**src/rtl/virtio_pkg.sv**
```systemverilog
// Shared types and legacy virtio layout constants for the queue-notify path.
package virtio_pkg;

    typedef enum logic [1:0] {
        ST_IDLE,
        ST_REQ,
        ST_WAIT,
        ST_EMIT
    } arb_state_e;

    localparam int PAGE_SHIFT             = 12;
    localparam int DESC_SIZE              = 16;
    localparam int AVAIL_IDX_OFF          = 2;
    localparam logic [7:0] QUEUE_NOTIFY_OFF = 8'h10;

    function automatic int idx_w(input int n);
        return (n > 1) ? $clog2(n) : 1;
    endfunction

endpackage

```
**src/rtl/virtio_rr_pick.sv**
```systemverilog
// Combinational round-robin picker: first set bit searched upward from ptr+1, wrapping at NUM_Q.
module virtio_rr_pick
    import virtio_pkg::*;
#(
    parameter int NUM_Q = 3,
    parameter int IDX_W = idx_w(NUM_Q)
) (
    input  logic [NUM_Q-1:0] pending,
    input  logic [IDX_W-1:0] ptr,
    output logic             found,
    output logic [IDX_W-1:0] idx
);

    int cand;

    always_comb begin
        found = 1'b0;
        idx   = '0;
        cand  = 0;
        for (int i = 1; i <= NUM_Q; i++) begin
            cand = int'(ptr) + i;
            if (cand >= NUM_Q) begin
                cand = cand - NUM_Q;
            end
            if (!found && pending[IDX_W'(cand)]) begin
                found = 1'b1;
                idx   = IDX_W'(cand);
            end
        end
    end

endmodule

```
**src/rtl/virtio_notify_arb.sv**
```systemverilog
// Turns queue-notify pulses into (qid, head, count) work items by fetching each
// queue's avail.idx from host memory, one outstanding read at a time.
module virtio_notify_arb
    import virtio_pkg::*;
#(
    parameter int NUM_Q  = 3,
    parameter int QSIZE  = 256,
    parameter int ADDR_W = 64
) (
    input  logic                clk,
    input  logic                rst,
    input  logic                drv_ok,
    input  logic                notify_valid,
    input  logic [15:0]         notify_qid,
    input  logic [NUM_Q*32-1:0] q_pfn,
    output logic                rd_req_valid,
    input  logic                rd_req_ready,
    output logic [ADDR_W-1:0]   rd_req_addr,
    input  logic                rd_rsp_valid,
    input  logic [15:0]         rd_rsp_data,
    output logic                work_valid,
    input  logic                work_ready,
    output logic [15:0]         work_qid,
    output logic [15:0]         work_head,
    output logic [15:0]         work_count,
    output logic                err_bad_qid
);

    localparam int IDX_W = idx_w(NUM_Q);
    localparam logic [ADDR_W-1:0] IDX_OFF = ADDR_W'(DESC_SIZE * QSIZE + AVAIL_IDX_OFF);

    arb_state_e        state_q, state_d;
    logic [NUM_Q-1:0]  pending_q, pending_d;
    logic [15:0]       last_idx_q [NUM_Q];
    logic [15:0]       last_idx_d [NUM_Q];
    logic [IDX_W-1:0]  grant_q, grant_d;
    logic [IDX_W-1:0]  cur_q, cur_d;
    logic [ADDR_W-1:0] addr_q, addr_d;
    logic [15:0]       head_q, head_d;
    logic [15:0]       count_q, count_d;
    logic [15:0]       new_idx_q, new_idx_d;
    logic              abort_q, abort_d;
    logic              err_q, err_d;

    logic              pick_found;
    logic [IDX_W-1:0]  pick_idx;
    logic [31:0]       pick_pfn;
    logic [15:0]       cur_last;
    logic [15:0]       rsp_delta;
    logic              notify_ok;

    virtio_rr_pick #(
        .NUM_Q (NUM_Q),
        .IDX_W (IDX_W)
    ) u_pick (
        .pending (pending_q),
        .ptr     (grant_q),
        .found   (pick_found),
        .idx     (pick_idx)
    );

    always_comb begin
        pick_pfn = '0;
        cur_last = '0;
        for (int q = 0; q < NUM_Q; q++) begin
            if (pick_idx == IDX_W'(q)) begin
                pick_pfn = q_pfn[32*q +: 32];
            end
            if (cur_q == IDX_W'(q)) begin
                cur_last = last_idx_q[q];
            end
        end
    end

    assign rsp_delta = rd_rsp_data - cur_last;
    assign notify_ok = notify_valid && drv_ok;

    always_comb begin
        state_d    = state_q;
        pending_d  = pending_q;
        last_idx_d = last_idx_q;
        grant_d    = grant_q;
        cur_d      = cur_q;
        addr_d     = addr_q;
        head_d     = head_q;
        count_d    = count_q;
        new_idx_d  = new_idx_q;
        abort_d    = abort_q;
        err_d      = err_q | (notify_ok && (notify_qid >= 16'(NUM_Q)));

        case (state_q)
            ST_IDLE: begin
                if (drv_ok && pick_found) begin
                    state_d = ST_REQ;
                    cur_d   = pick_idx;
                    grant_d = pick_idx;
                    addr_d  = (ADDR_W'(pick_pfn) << PAGE_SHIFT) + IDX_OFF;
                    abort_d = 1'b0;
                    for (int q = 0; q < NUM_Q; q++) begin
                        if (pick_idx == IDX_W'(q)) begin
                            pending_d[q] = 1'b0;
                        end
                    end
                end
            end
            ST_REQ: begin
                // A driver reset cannot retract a presented request; remember to drop its data.
                if (!drv_ok) begin
                    abort_d = 1'b1;
                end
                if (rd_req_ready) begin
                    state_d = ST_WAIT;
                end
            end
            ST_WAIT: begin
                if (!drv_ok) begin
                    abort_d = 1'b1;
                end
                if (rd_rsp_valid) begin
                    if (abort_q || !drv_ok) begin
                        state_d = ST_IDLE;
                    end else begin
                        head_d    = cur_last;
                        count_d   = rsp_delta;
                        new_idx_d = rd_rsp_data;
                        state_d   = (rsp_delta == 16'd0) ? ST_IDLE : ST_EMIT;
                    end
                end
            end
            ST_EMIT: begin
                if (!drv_ok) begin
                    state_d = ST_IDLE;
                end else if (work_ready) begin
                    for (int q = 0; q < NUM_Q; q++) begin
                        if (cur_q == IDX_W'(q)) begin
                            last_idx_d[q] = new_idx_q;
                        end
                    end
                    state_d = ST_IDLE;
                end
            end
            default: begin
                state_d = ST_IDLE;
            end
        endcase

        // Applied after the grant clear so a same-cycle notify re-arms the queue.
        for (int q = 0; q < NUM_Q; q++) begin
            if (notify_ok && (notify_qid == 16'(q))) begin
                pending_d[q] = 1'b1;
            end
        end

        if (!drv_ok) begin
            pending_d = '0;
            for (int q = 0; q < NUM_Q; q++) begin
                last_idx_d[q] = '0;
            end
        end
    end

    always_ff @(posedge clk or negedge rst) begin
        if (!rst) begin
            state_q    <= ST_IDLE;
            pending_q  <= '0;
            last_idx_q <= '{default: '0};
            grant_q    <= IDX_W'(NUM_Q - 1);
            cur_q      <= '0;
            addr_q     <= '0;
            head_q     <= '0;
            count_q    <= '0;
            new_idx_q  <= '0;
            abort_q    <= 1'b0;
            err_q      <= 1'b0;
        end else begin
            state_q    <= state_d;
            pending_q  <= pending_d;
            last_idx_q <= last_idx_d;
            grant_q    <= grant_d;
            cur_q      <= cur_d;
            addr_q     <= addr_d;
            head_q     <= head_d;
            count_q    <= count_d;
            new_idx_q  <= new_idx_d;
            abort_q    <= abort_d;
            err_q      <= err_d;
        end
    end

    assign rd_req_valid = (state_q == ST_REQ);
    assign rd_req_addr  = addr_q;
    assign work_valid   = (state_q == ST_EMIT) && drv_ok;
    assign work_qid     = 16'(cur_q);
    assign work_head    = head_q;
    assign work_count   = count_q;
    assign err_bad_qid  = err_q;

endmodule

```
**config.mk**
```make
export PLATFORM = ihp-sg13g2
export DESIGN_NAME = virtio_notify_arb
export DESIGN_NICKNAME = d
export VERILOG_FILES = /design/src/rtl/virtio_pkg.sv /design/src/rtl/virtio_rr_pick.sv /design/src/rtl/virtio_notify_arb.sv
export SDC_FILE = /design/constraint.sdc
export NUM_CORES = 1
export LEC_CHECK = 0
export BUFFER_PORTS_ARGS = -buffer_cell sg13g2_buf_2
export CAP_MARGIN = 20
export CORE_ASPECT_RATIO = 0.8
export CORE_MARGIN = 30
export CORE_UTILIZATION = 25
export DETAILED_ROUTE_END_ITERATION = 10
export PLACE_DENSITY = 0.54
export SLEW_MARGIN = 15
export SYNTH_ARGS = -nofsm -noshare
export SYNTH_HDL_FRONTEND = slang
export SYNTH_SLANG_ARGS = --single-unit
```
**constraint.sdc**
```tcl
create_clock -name clk -period 2.58 [get_ports clk]
set_input_delay 0.129 -clock clk [delete_from_list [all_inputs] [get_ports clk]]
set_output_delay 0.129 -clock clk [all_outputs]
set_load 0.02 [all_outputs]
```
==> results of run 1 <==
==> power breakdown <==
part	switching (W)	internal [W]
sequential	0.000120	0.00325
clock	0.000792	0.00185
combinational	0.000365	0.000276
total	0.00128	0.00537
==> per-stage QoR <==
| step | instances | hold WS, ns | setup slack (ns) | util [%] |
|---|---|---|---|---|
| after CTS | 1367 | 0.00384 | 0.00115 | 32.7 |
| after floorplan | 1020 | 0.210 | 0.137 | - |
| after global placement | 1283 | 0.271 | -0.162 | 29.5 |
| after detailed placement | 1283 | 0.276 | -0.269 | 29.5 |
| final | 1386 | 0.0257 | -0.0324 | 33.1 |
| after global routing | 1386 | 0.000700 | -0.309 | 33.1 |
==> critical path: stages (launching register included) <==
cell and delay, ns:
sg13g2_dfrbpq_2 0.24, sg13g2_buf_1 0.15, sg13g2_nor2b_1 0.08, sg13g2_a221oi_1 0.18, sg13g2_buf_2 0.14, sg13g2_buf_8 0.09
sg13g2_buf_4 0.11, sg13g2_buf_2 0.12, sg13g2_nand2_1 0.07, sg13g2_nand3_1 0.06, sg13g2_nand4_1 0.11, sg13g2_nor4_1 0.13
sg13g2_nand4_1 0.18, sg13g2_buf_4 0.13, sg13g2_nor4_2 0.15, sg13g2_nand4_1 0.17, sg13g2_nor2b_2 0.12, sg13g2_nand2_2 0.08
sg13g2_xor2_1 0.10, sg13g2_o21ai_1 0.08
==> sequential cells by signal (all words and copies together) (netlist names) <==
register,cells
grant_q,2
pending_q,3
work_head,16
new_idx_q,16
last_idx_q,48
rd_req_addr,34
work_count,16
cur_q,1
state_q,2
err_bad_qid,1
abort_q,1
==> how the worst min path moves through the flow <==
stage	startpoint	end	cells past startpoint
2_1_floorplan	notify_qid[0]	pending_q[0]$_DFFE_PN0P_	1
3_3_place_gp	rd_req_addr[39]$_DFFE_PN0P_	rd_req_addr[39]$_DFFE_PN0P_	2
3_5_place_dp	work_count[2]$_DFFE_PN0P_	work_count[2]$_DFFE_PN0P_	2
4_1_cts	rd_rsp_data[4]	new_idx_q[4]$_DFFE_PN0P_	2
5_1_grt	rst	rd_req_addr[12]$_DFFE_PN0P_	1
6_report	rst	rd_req_addr[12]$_DFFE_PN0P_	1
==> routing by layer <==
layer	vias up	GRT usage [%]	wire, um
Metal5	-	0	3
Metal4	2	0	340
Metal3	81	11.0	22200
Metal2	3558	12.1	20000
Metal1	4181	-	-
==> synthesized netlist by cell type (all sizes together) <==
library cell    n
and3            8
inv            26
xor2           16
mux2           87
and4            1
buf           116
and2           67
nand3b          1
a21oi          20
or3             8
a221oi         17
nand4           9
a22oi          22
dfrbpq        140
tielo           1
o21ai         109
nand3          50
nand2         136
nor3           16
nor2           37
or2             6
nand2b         11
xnor2          38
nor4            7
or4             2
nor2b          11
a21o           15
==> final cells by class <==
class,instances,share of cell area (%)
clock inverters,12,0.325
tie cells,44,1.59
multi-input cells,694,37.2
repair buffers,421,18.5
clock buffers,49,7.49
flip-flops and latches,140,34.2
inverters,26,0.705
==> kinds of logic (layout without fill, tap and decap cells) <==
kind of cell	count (synthesis)	after routing	synth area share [%]
AND/OR/NAND/NOR	370	370	20.7
AO/OA/AOI/OAI	183	183	12.0
buffers and inverters	142	508	7.29
flip-flops	140	140	44.6
multiplexers	87	87	10.3
XOR/XNOR	54	54	5.09
other	1	44	0.0472
==> what timing repair did <==
action,CTS,global route
endpoints found under the hold margin,13,0
setup buffers,8,20
setup endpoints to repair,8,14
hold buffers,15,0
pin swaps,8,22
resized for setup,8,19
==> load_flow_metrics.sql, run 1 <==
INSERT INTO impl_metrics (metric_group, metric, value, unit) VALUES
('run_status', 'outcome', 'finished, violations left', ''),
('run_status', 'violated_checks', 'max-fanout violations, negative setup slack', ''),
('finish', 'commonest_non_fill_non_tap_cell_in_the_layout', 'sg13g2_buf_2', ''),
('place', 'gp_congestion', '0.630', ''),
('critical_path', 'critical_path_class', 'reg2reg', ''),
('timing', 'achievable-frequency', '383', 'MHz'),
('global_route', 'grtUsageTotal', '5.78', '%'),
('clock_tree', 'cts_tree', 'built', ''),
('drt', 'dr.first_iter.drc_count', '264', ''),
('floorplanning', 'core', '60700', 'sq um'),
('place', 'numPortBuffers', '205', ''),
('finish', 'area_overhead_vs_synth', '30.4', '%'),
('drt', 'dr_total_vias', '7822', ''),
('drt', 'drc', '0', ''),
('synth', 'yosysTopAreaCell', 'sg13g2_dfrbpq_1', ''),
('timing', 'timing.slew.headroom', '76.6', '%'),
('floorplanning', 'dieWidth', '337', 'um'),
('clock_tree', 'clkSlewWorstSetupHoldPaths', '0.03', 'ns'),
('place', 'final_hpwl_from_detailed_placement', '35.1', 'mm'),
('power', 'total_power', '0.00665', 'W'),
('run', 'max_cap_viol_count', '0', ''),
('critical_path', 'cp_max_fo', '8', ''),
('synth', 'netlist_instances', '977', ''),
('timing', 'skew', '0.00667', 'ns'),
('finish', 'mostFrequentLayoutCells', 'sg13g2_buf_2, sg13g2_buf_1, sg13g2_dfrbpq_1', ''),
('finish', 'final.fill_count', '4039', ''),
('synth', 'synth.yosys.seq_area_share', '44.6', '%'),
('synth', 'syn_area', '15400', 'sq um'),
('finish', 'layout.nets', '1511', ''),
('critical_path', 'crit_end', 'rd_req_addr[43]$_DFFE_PN0P_', ''),
('floorplanning', 'initial_core_util', '25.3', '%'),
('global_route', 'grt_max_degree', '17', ''),
('clock_tree', 'clock_sinks', '140', ''),
('critical_path', 'timing.reg2reg.worst_path_depth', '19', ''),
('floorplanning', 'core.rowCount', '58', ''),
('finish', 'final_area', '20100', 'sq um'),
('drt', 'drt_pre_antenna_iters', '4', ''),
('floorplanning', 'floorplan.die_area', '95100', 'sq um'),
('finish', 'antenna-diode-count', '0', ''),
('finish', 'multiInputGateArea', '7470', 'sq um'),
('timing', 'layout_min_cycle_time', '2.61', 'ns'),
('place', 'placed_cell_area', '17900', 'sq um'),
('floorplanning', 'die_height', '282', 'um'),
('clock_tree', 'clock_tree.buffer_depth', '3', ''),
('clock_tree', 'clk_root_buffer_cell', 'sg13g2_buf_8', ''),
('synth', 'yosys.area.top_type_share', '44.6', '%'),
('min_path', 'hold_path_class', 'in2async', ''),
('global_route', 'remaining_global_route_overflow', '0', ''),
('critical_path', 'worst_setup_path_start_kind', 'register', ''),
('synth', 'synth.ff_latch_count', '140', ''),
('critical_path', 'worst_r2r_endpoint', 'rd_req_addr[43]$_DFFE_PN0P_', ''),
('clock_tree', 'clock_latency', '0.37', 'ns'),
('global_route', 'grt_pass1_vias', '8531', ''),
('critical_path', 'startpoint', 'grant_q[0]$_DFFE_PN0P_', ''),
('timing', 'slew_viol_final', '0', ''),
('timing', 'finalCritPeriodShare', '101', '%'),
('timing', 'grt_setup_unrepaired', 'yes', ''),
('finish', 'drive_gt1_share', '22.1', '%'),
('floorplanning', 'io_pins', '250', ''),
('timing', 'postLayoutSetupSlackWorst', '-0.0324', 'ns'),
('power', 'vdd.ir_drop.worst', '5.79', 'mV'),
('timing', 'fanout_violations', '1', ''),
('finish', 'seq_area', '6860', 'sq um'),
('timing', 'final-setup-viol-count', '4', ''),
('clock_tree', 'cts-buffers-inserted', '49', ''),
('drt', 'drt-vias-per-instance', '5.64', ''),
('power', 'power_per_cell_area', '331', 'nW/um^2'),
('critical_path', 'critPathArrivalTime', '2.85', 'ns'),
('critical_path', 'endpoint_kind', 'register', ''),
('timing', 'totalNegativeSetupSlack', '-0.0919', 'ns'),
('synth', 'syn-mean-instance-area', '15.8', 'sq um');
No activity file was read; power rests on OpenSTA's default activity.
==> inputs of run 2 (changes only) <==
--- a/config.mk
+++ b/config.mk
@@ -5,13 +5,14 @@
 export SDC_FILE = /design/constraint.sdc
 export NUM_CORES = 1
 export LEC_CHECK = 0
+export ABC_AREA = 1
 export BUFFER_PORTS_ARGS = -buffer_cell sg13g2_buf_2
-export CAP_MARGIN = 20
-export CORE_ASPECT_RATIO = 0.8
+export CAP_MARGIN = 30
+export CORE_ASPECT_RATIO = 0.6
 export CORE_MARGIN = 30
 export CORE_UTILIZATION = 25
 export DETAILED_ROUTE_END_ITERATION = 10
-export PLACE_DENSITY = 0.54
+export PLACE_DENSITY = 0.55
 export SLEW_MARGIN = 15
 export SYNTH_ARGS = -nofsm -noshare
 export SYNTH_HDL_FRONTEND = slang
==> load_flow_metrics.sql, run 2 <==
INSERT INTO impl_metrics (metric_group, metric, value, unit) VALUES
('synth', 'syn_area', '14100', 'sq um'),
('finish', 'antenna-diode-count', '0', ''),
('timing', 'postLayoutSetupSlackWorst', '-0.412', 'ns'),
('drt', 'dr_total_vias', '7472', ''),
('clock_tree', 'clock_sinks', '140', ''),
('power', 'power_report.internal_total', '0.00654', 'W'),
('synth', 'synth.ff_latch_count', '140', ''),
('critical_path', 'critPathArrivalTime', '3.15', 'ns'),
('place', 'numPortBuffers', '205', ''),
('finish', 'largest_register', 'last_idx_q', ''),
('drt', 'drt.antenna.violating_nets', '0', ''),
('power', 'power.sequential.fraction', '39.5', '%'),
('synth', 'synth_xor_area_share', '3.09', '%'),
('finish', 'layout.nets', '1548', ''),
('drt', 'dr.first_iter.drc_count', '407', ''),
('clock_tree', 'clkSlewWorstSetupHoldPaths', '0.02', 'ns'),
('drt', 'avgRoutedWirePerCell', '27.5', 'um'),
('finish', 'area_overhead_vs_synth', '39.8', '%'),
('critical_path', 'most_used_cell_along_the_critical_path', 'sg13g2_nor2_2', ''),
('critical_path', 'crit_slowest_cell', 'sg13g2_dfrbpq_2', ''),
('synth', 'ys_top_cells_by_count', 'sg13g2_nand2_1, sg13g2_dfrbpq_1, sg13g2_o21ai_1', ''),
('finish', 'mostFrequentLayoutCells', 'sg13g2_buf_2, sg13g2_buf_1, sg13g2_nand2_1', ''),
('timing', 'layout_min_cycle_time', '2.99', 'ns'),
('synth', 'netlist_instances', '974', ''),
('clock_tree', 'clock_latency', '0.29', 'ns'),
('drt', 'drt-vias-per-instance', '5.25', ''),
('timing', 'worst-slew-pin-transition', '0.364', 'ns'),
('power', 'switching_power', '0.00188', 'W'),
('synth', 'synth_ff_type', 'sg13g2_dfrbpq_1', ''),
('critical_path', 'worst_setup_path_start_kind', 'register', ''),
('synth', 'synth_simple_gate_area_share', '24.7', '%'),
('critical_path', 'critical-path-top-delay-family', 'simple AND/OR/NAND/NOR gates', ''),
('synth', 'netlist-cell-type-count', '33', ''),
('finish', 'commonest_non_fill_non_tap_cell_in_the_layout', 'sg13g2_buf_2', ''),
('clock_tree', 'clock_tree.buffer_depth', '3', ''),
('place', 'post-place-cells', '1332', ''),
('floorplanning', 'core.rowCount', '48', ''),
('run_status', 'outcome', 'finished, violations left', ''),
('floorplanning', 'initial_core_util', '25.4', '%'),
('timing', 'slew_viol_final', '0', ''),
('power', 'power_per_cell_area', '428', 'nW/um^2'),
('global_route', 'grt_pass1_vias', '8132', ''),
('synth', 'yosys.cell_count.top_type', 'sg13g2_nand2_1', ''),
('synth', 'yosysTopAreaCell', 'sg13g2_dfrbpq_1', ''),
('finish', 'drive_gt1_share', '23.2', '%'),
('timing', 'finalCritPeriodShare', '116', '%'),
('clock_tree', 'cts_tree', 'built', ''),
('timing', 'skew', '0.00512', 'ns'),
('critical_path', 'cp_max_fo', '8', ''),
('run_status', 'violated_checks', 'max-fanout violations, negative setup slack', ''),
('floorplanning', 'io_pins', '250', ''),
('power', 'pwr-share-clk', '44.3', '%'),
('global_route', 'remaining_global_route_overflow', '0', ''),
('timing', 'fanout_violations', '1', ''),
('critical_path', 'path_buf_inv', '3', ''),
('critical_path', 'endpoint_kind', 'register', ''),
('synth', 'post_synth_mux_area_share', '1.55', '%'),
('place', 'gp_congestion', '0.469', ''),
('floorplanning', 'floorplan.die_area', '89300', 'sq um'),
('finish', 'final_area', '19700', 'sq um'),
('critical_path', 'data_required_critical_path', '2.74', 'ns'),
('synth', 'ys.warnings.count', '1', ''),
('drt', 'route.final.wire_length', '39.1', 'mm'),
('power', 'logic_pwr_share', '16.2', '%'),
('global_route', 'grtUsageTotal', '5.77', '%'),
('floorplanning', 'dieWidth', '366', 'um'),
('timing', 'timing.slew.headroom', '85.5', '%'),
('finish', 'layoutNonFillerInstCount', '1423', ''),
('finish', 'final.fill_count', '3679', ''),
('timing', 'achievable-frequency', '334', 'MHz'),
('place', 'final_hpwl_from_detailed_placement', '32.3', 'mm'),
('power', 'cellLeakagePower', '2350', 'nW'),
('clock_tree', 'cts-buffers-inserted', '49', ''),
('synth', 'netlist_top_cells_area', 'sg13g2_dfrbpq_1, sg13g2_nand2_1, sg13g2_o21ai_1', ''),
('power', 'power_switching_share', '22.4', '%'),
('floorplanning', 'core', '55500', 'sq um'),
('critical_path', 'critical_path.max_stage_delay', '0.22', 'ns'),
('timing', 'grt_setup_unrepaired', 'yes', ''),
('run', 'max_cap_viol_count', '0', ''),
('floorplanning', 'die_height', '244', 'um'),
('place', 'placed_cell_area', '17000', 'sq um'),
('clock_tree', 'h-tree-depth', '5', ''),
('floorplanning', 'well_tap_count', '0', ''),
('synth', 'syn-mean-instance-area', '14.4', 'sq um'),
('drt', 'drt_pre_antenna_iters', '4', ''),
('power', 'vdd.ir_drop.worst', '3.91', 'mV'),
('synth', 'post_synthesis_compound_gate_area_fraction', '13.2', '%'),
('drt', 'drc', '0', ''),
('synth', 'main_combinational_cell_family_by_area_after_synthesis', 'simple AND/OR/NAND/NOR gates', ''),
('timing', 'final_hold_viol_count', '0', ''),
('global_route', 'wire_length_of_the_first_global_routing_pass', '58.5', 'mm'),
('synth', 'yosys.area.top_type_share', '48.7', '%'),
('finish', 'max_ffs_per_register', '48', ''),
('synth', 'synth.yosys.seq_area_share', '48.7', '%'),
('global_route', 'grt_antenna_before_repair', '0', ''),
('min_path', 'hold_path_class', 'in2reg', ''),
('critical_path', 'critical_path_class', 'reg2reg', ''),
('timing', 'final-setup-viol-count', '14', ''),
('global_route', 'grt_max_degree', '17', ''),
('clock_tree', 'clk_root_buffer_cell', 'sg13g2_buf_16', '');
-- run 2: changes by cell type in the layout (fill, tap and decap cells not counted), moves of 25 or more --
cell,previous run,this run
sg13g2_buf_8,37,1
sg13g2_inv_1,38,94
sg13g2_mux2_1,87,12
sg13g2_buf_1,170,205
sg13g2_nand2_1,133,185
sg13g2_buf_16,16,49
sg13g2_nor2_1,36,84
sg13g2_nor2b_1,8,40
sg13g2_and2_1,64,5
sg13g2_a21oi_1,18,43
-- run 2: kinds of logic (layout without fill, tap and decap cells) --
logic type	after synthesis	count (layout)
DFF	140	140
other	1	44
muxes	12	12
AOI/OAI and AO/OA	184	184
and+or+nand+nor	431	431
xor gates and xnor gates	30	30
buffers and inverters	176	582
-- run 2: stage by stage --
stage / TNS, ns / hold WS, ns / power, W / utilization [%] / setup slack (ns)
floorplan: -2.80 / 0.226 / 0.00410 / - / -0.335
global placement: -3.17 / 0.275 / 0.00466 / 30.6 / -0.327
detailed placement: -4.94 / 0.275 / 0.00467 / 30.6 / -0.449
CTS: -5.56 / 0.000611 / 0.00846 / 35.3 / -0.372
global route: -10.00 / 0.00147 / 0.00877 / 35.5 / -0.726
finish: -3.90 / 0.0459 / 0.00842 / 35.5 / -0.412
-- run 2: metal layers --
| metal | vias to the layer above | track usage (%) | wire (um) | share of wire (%) |
|---|---|---|---|---|
| Metal1 | 4094 | - | - | - |
| Metal5 | - | 0 | 0 | 0 |
| Metal2 | 3314 | 14.3 | 22500 | 57 |
| Metal4 | 0 | 0.124 | 502 | 1.3 |
| Metal3 | 64 | 9.19 | 16200 | 41 |
-- run 2: power groups by stage --
stage | registers, W | logic (W) | clock network [W]
4_1_cts | 0.00333 | 0.00135 | 0.00378
3_3_place_gp | 0.00334 | 0.00132 | 0
5_1_grt | 0.00334 | 0.00153 | 0.00390
2_1_floorplan | 0.00342 | 0.000680 | 0
6_report | 0.00332 | 0.00137 | 0.00373
3_5_place_dp | 0.00334 | 0.00132 | 0
-- run 2: final timing paths --
| check | startpoint | end | slack (ns) | depth (start not counted) |
|---|---|---|---|---|
| worst max-delay path | grant_q[0]$_DFFE_PN0P_ | rd_req_addr[37]$_DFFE_PN0P_ | -0.41 | 25 |
| worst min-delay path | rd_rsp_data[4] | new_idx_q[4]$_DFFE_PN0P_ | 0.05 | 3 |
| worst max register to register | grant_q[0]$_DFFE_PN0P_ | rd_req_addr[37]$_DFFE_PN0P_ | -0.41 | 25 |
| worst min register to register | rd_req_addr[1]$_DFFE_PN0P_ | rd_req_addr[1]$_DFFE_PN0P_ | 0.28 | 1 |
| max in group asynchronous | rst | last_idx_q[36]$_DFFE_PN0P_ | 1.66 | 5 |
| min in group asynchronous | rst | work_head[14]$_DFFE_PN0P_ | 0.09 | 1 |
-- run 2: repair_timing --
action / 4_1_cts / 5_1_grt
resized for setup: 7 / 34
setup buffers: 33 / 15
hold buffers: 3 / 0
endpoints found under the hold margin: 3 / 0
endpoints found under the setup margin: 18 / 27
pin swaps: 7 / 26
-- run 2: worst min-delay path, stage by stage --
cell and delay (ns):
sg13g2_buf_2 0.06, sg13g2_inv_1 0.05, sg13g2_o21ai_1 0.06
-- run 2: area by class of cell --
type                            count  area [sq um]  area share [%]
Timing Repair Buffer              433          3600            18.3
Inverter                           88           497            2.53
Clock inverter                     12          65.3           0.332
Sequential cell                   140          6860            34.9
Clock buffer                       49          2220            11.3
Tie cell                           44           319            1.62
Multi-Input combinational cell    657          6110            31.1
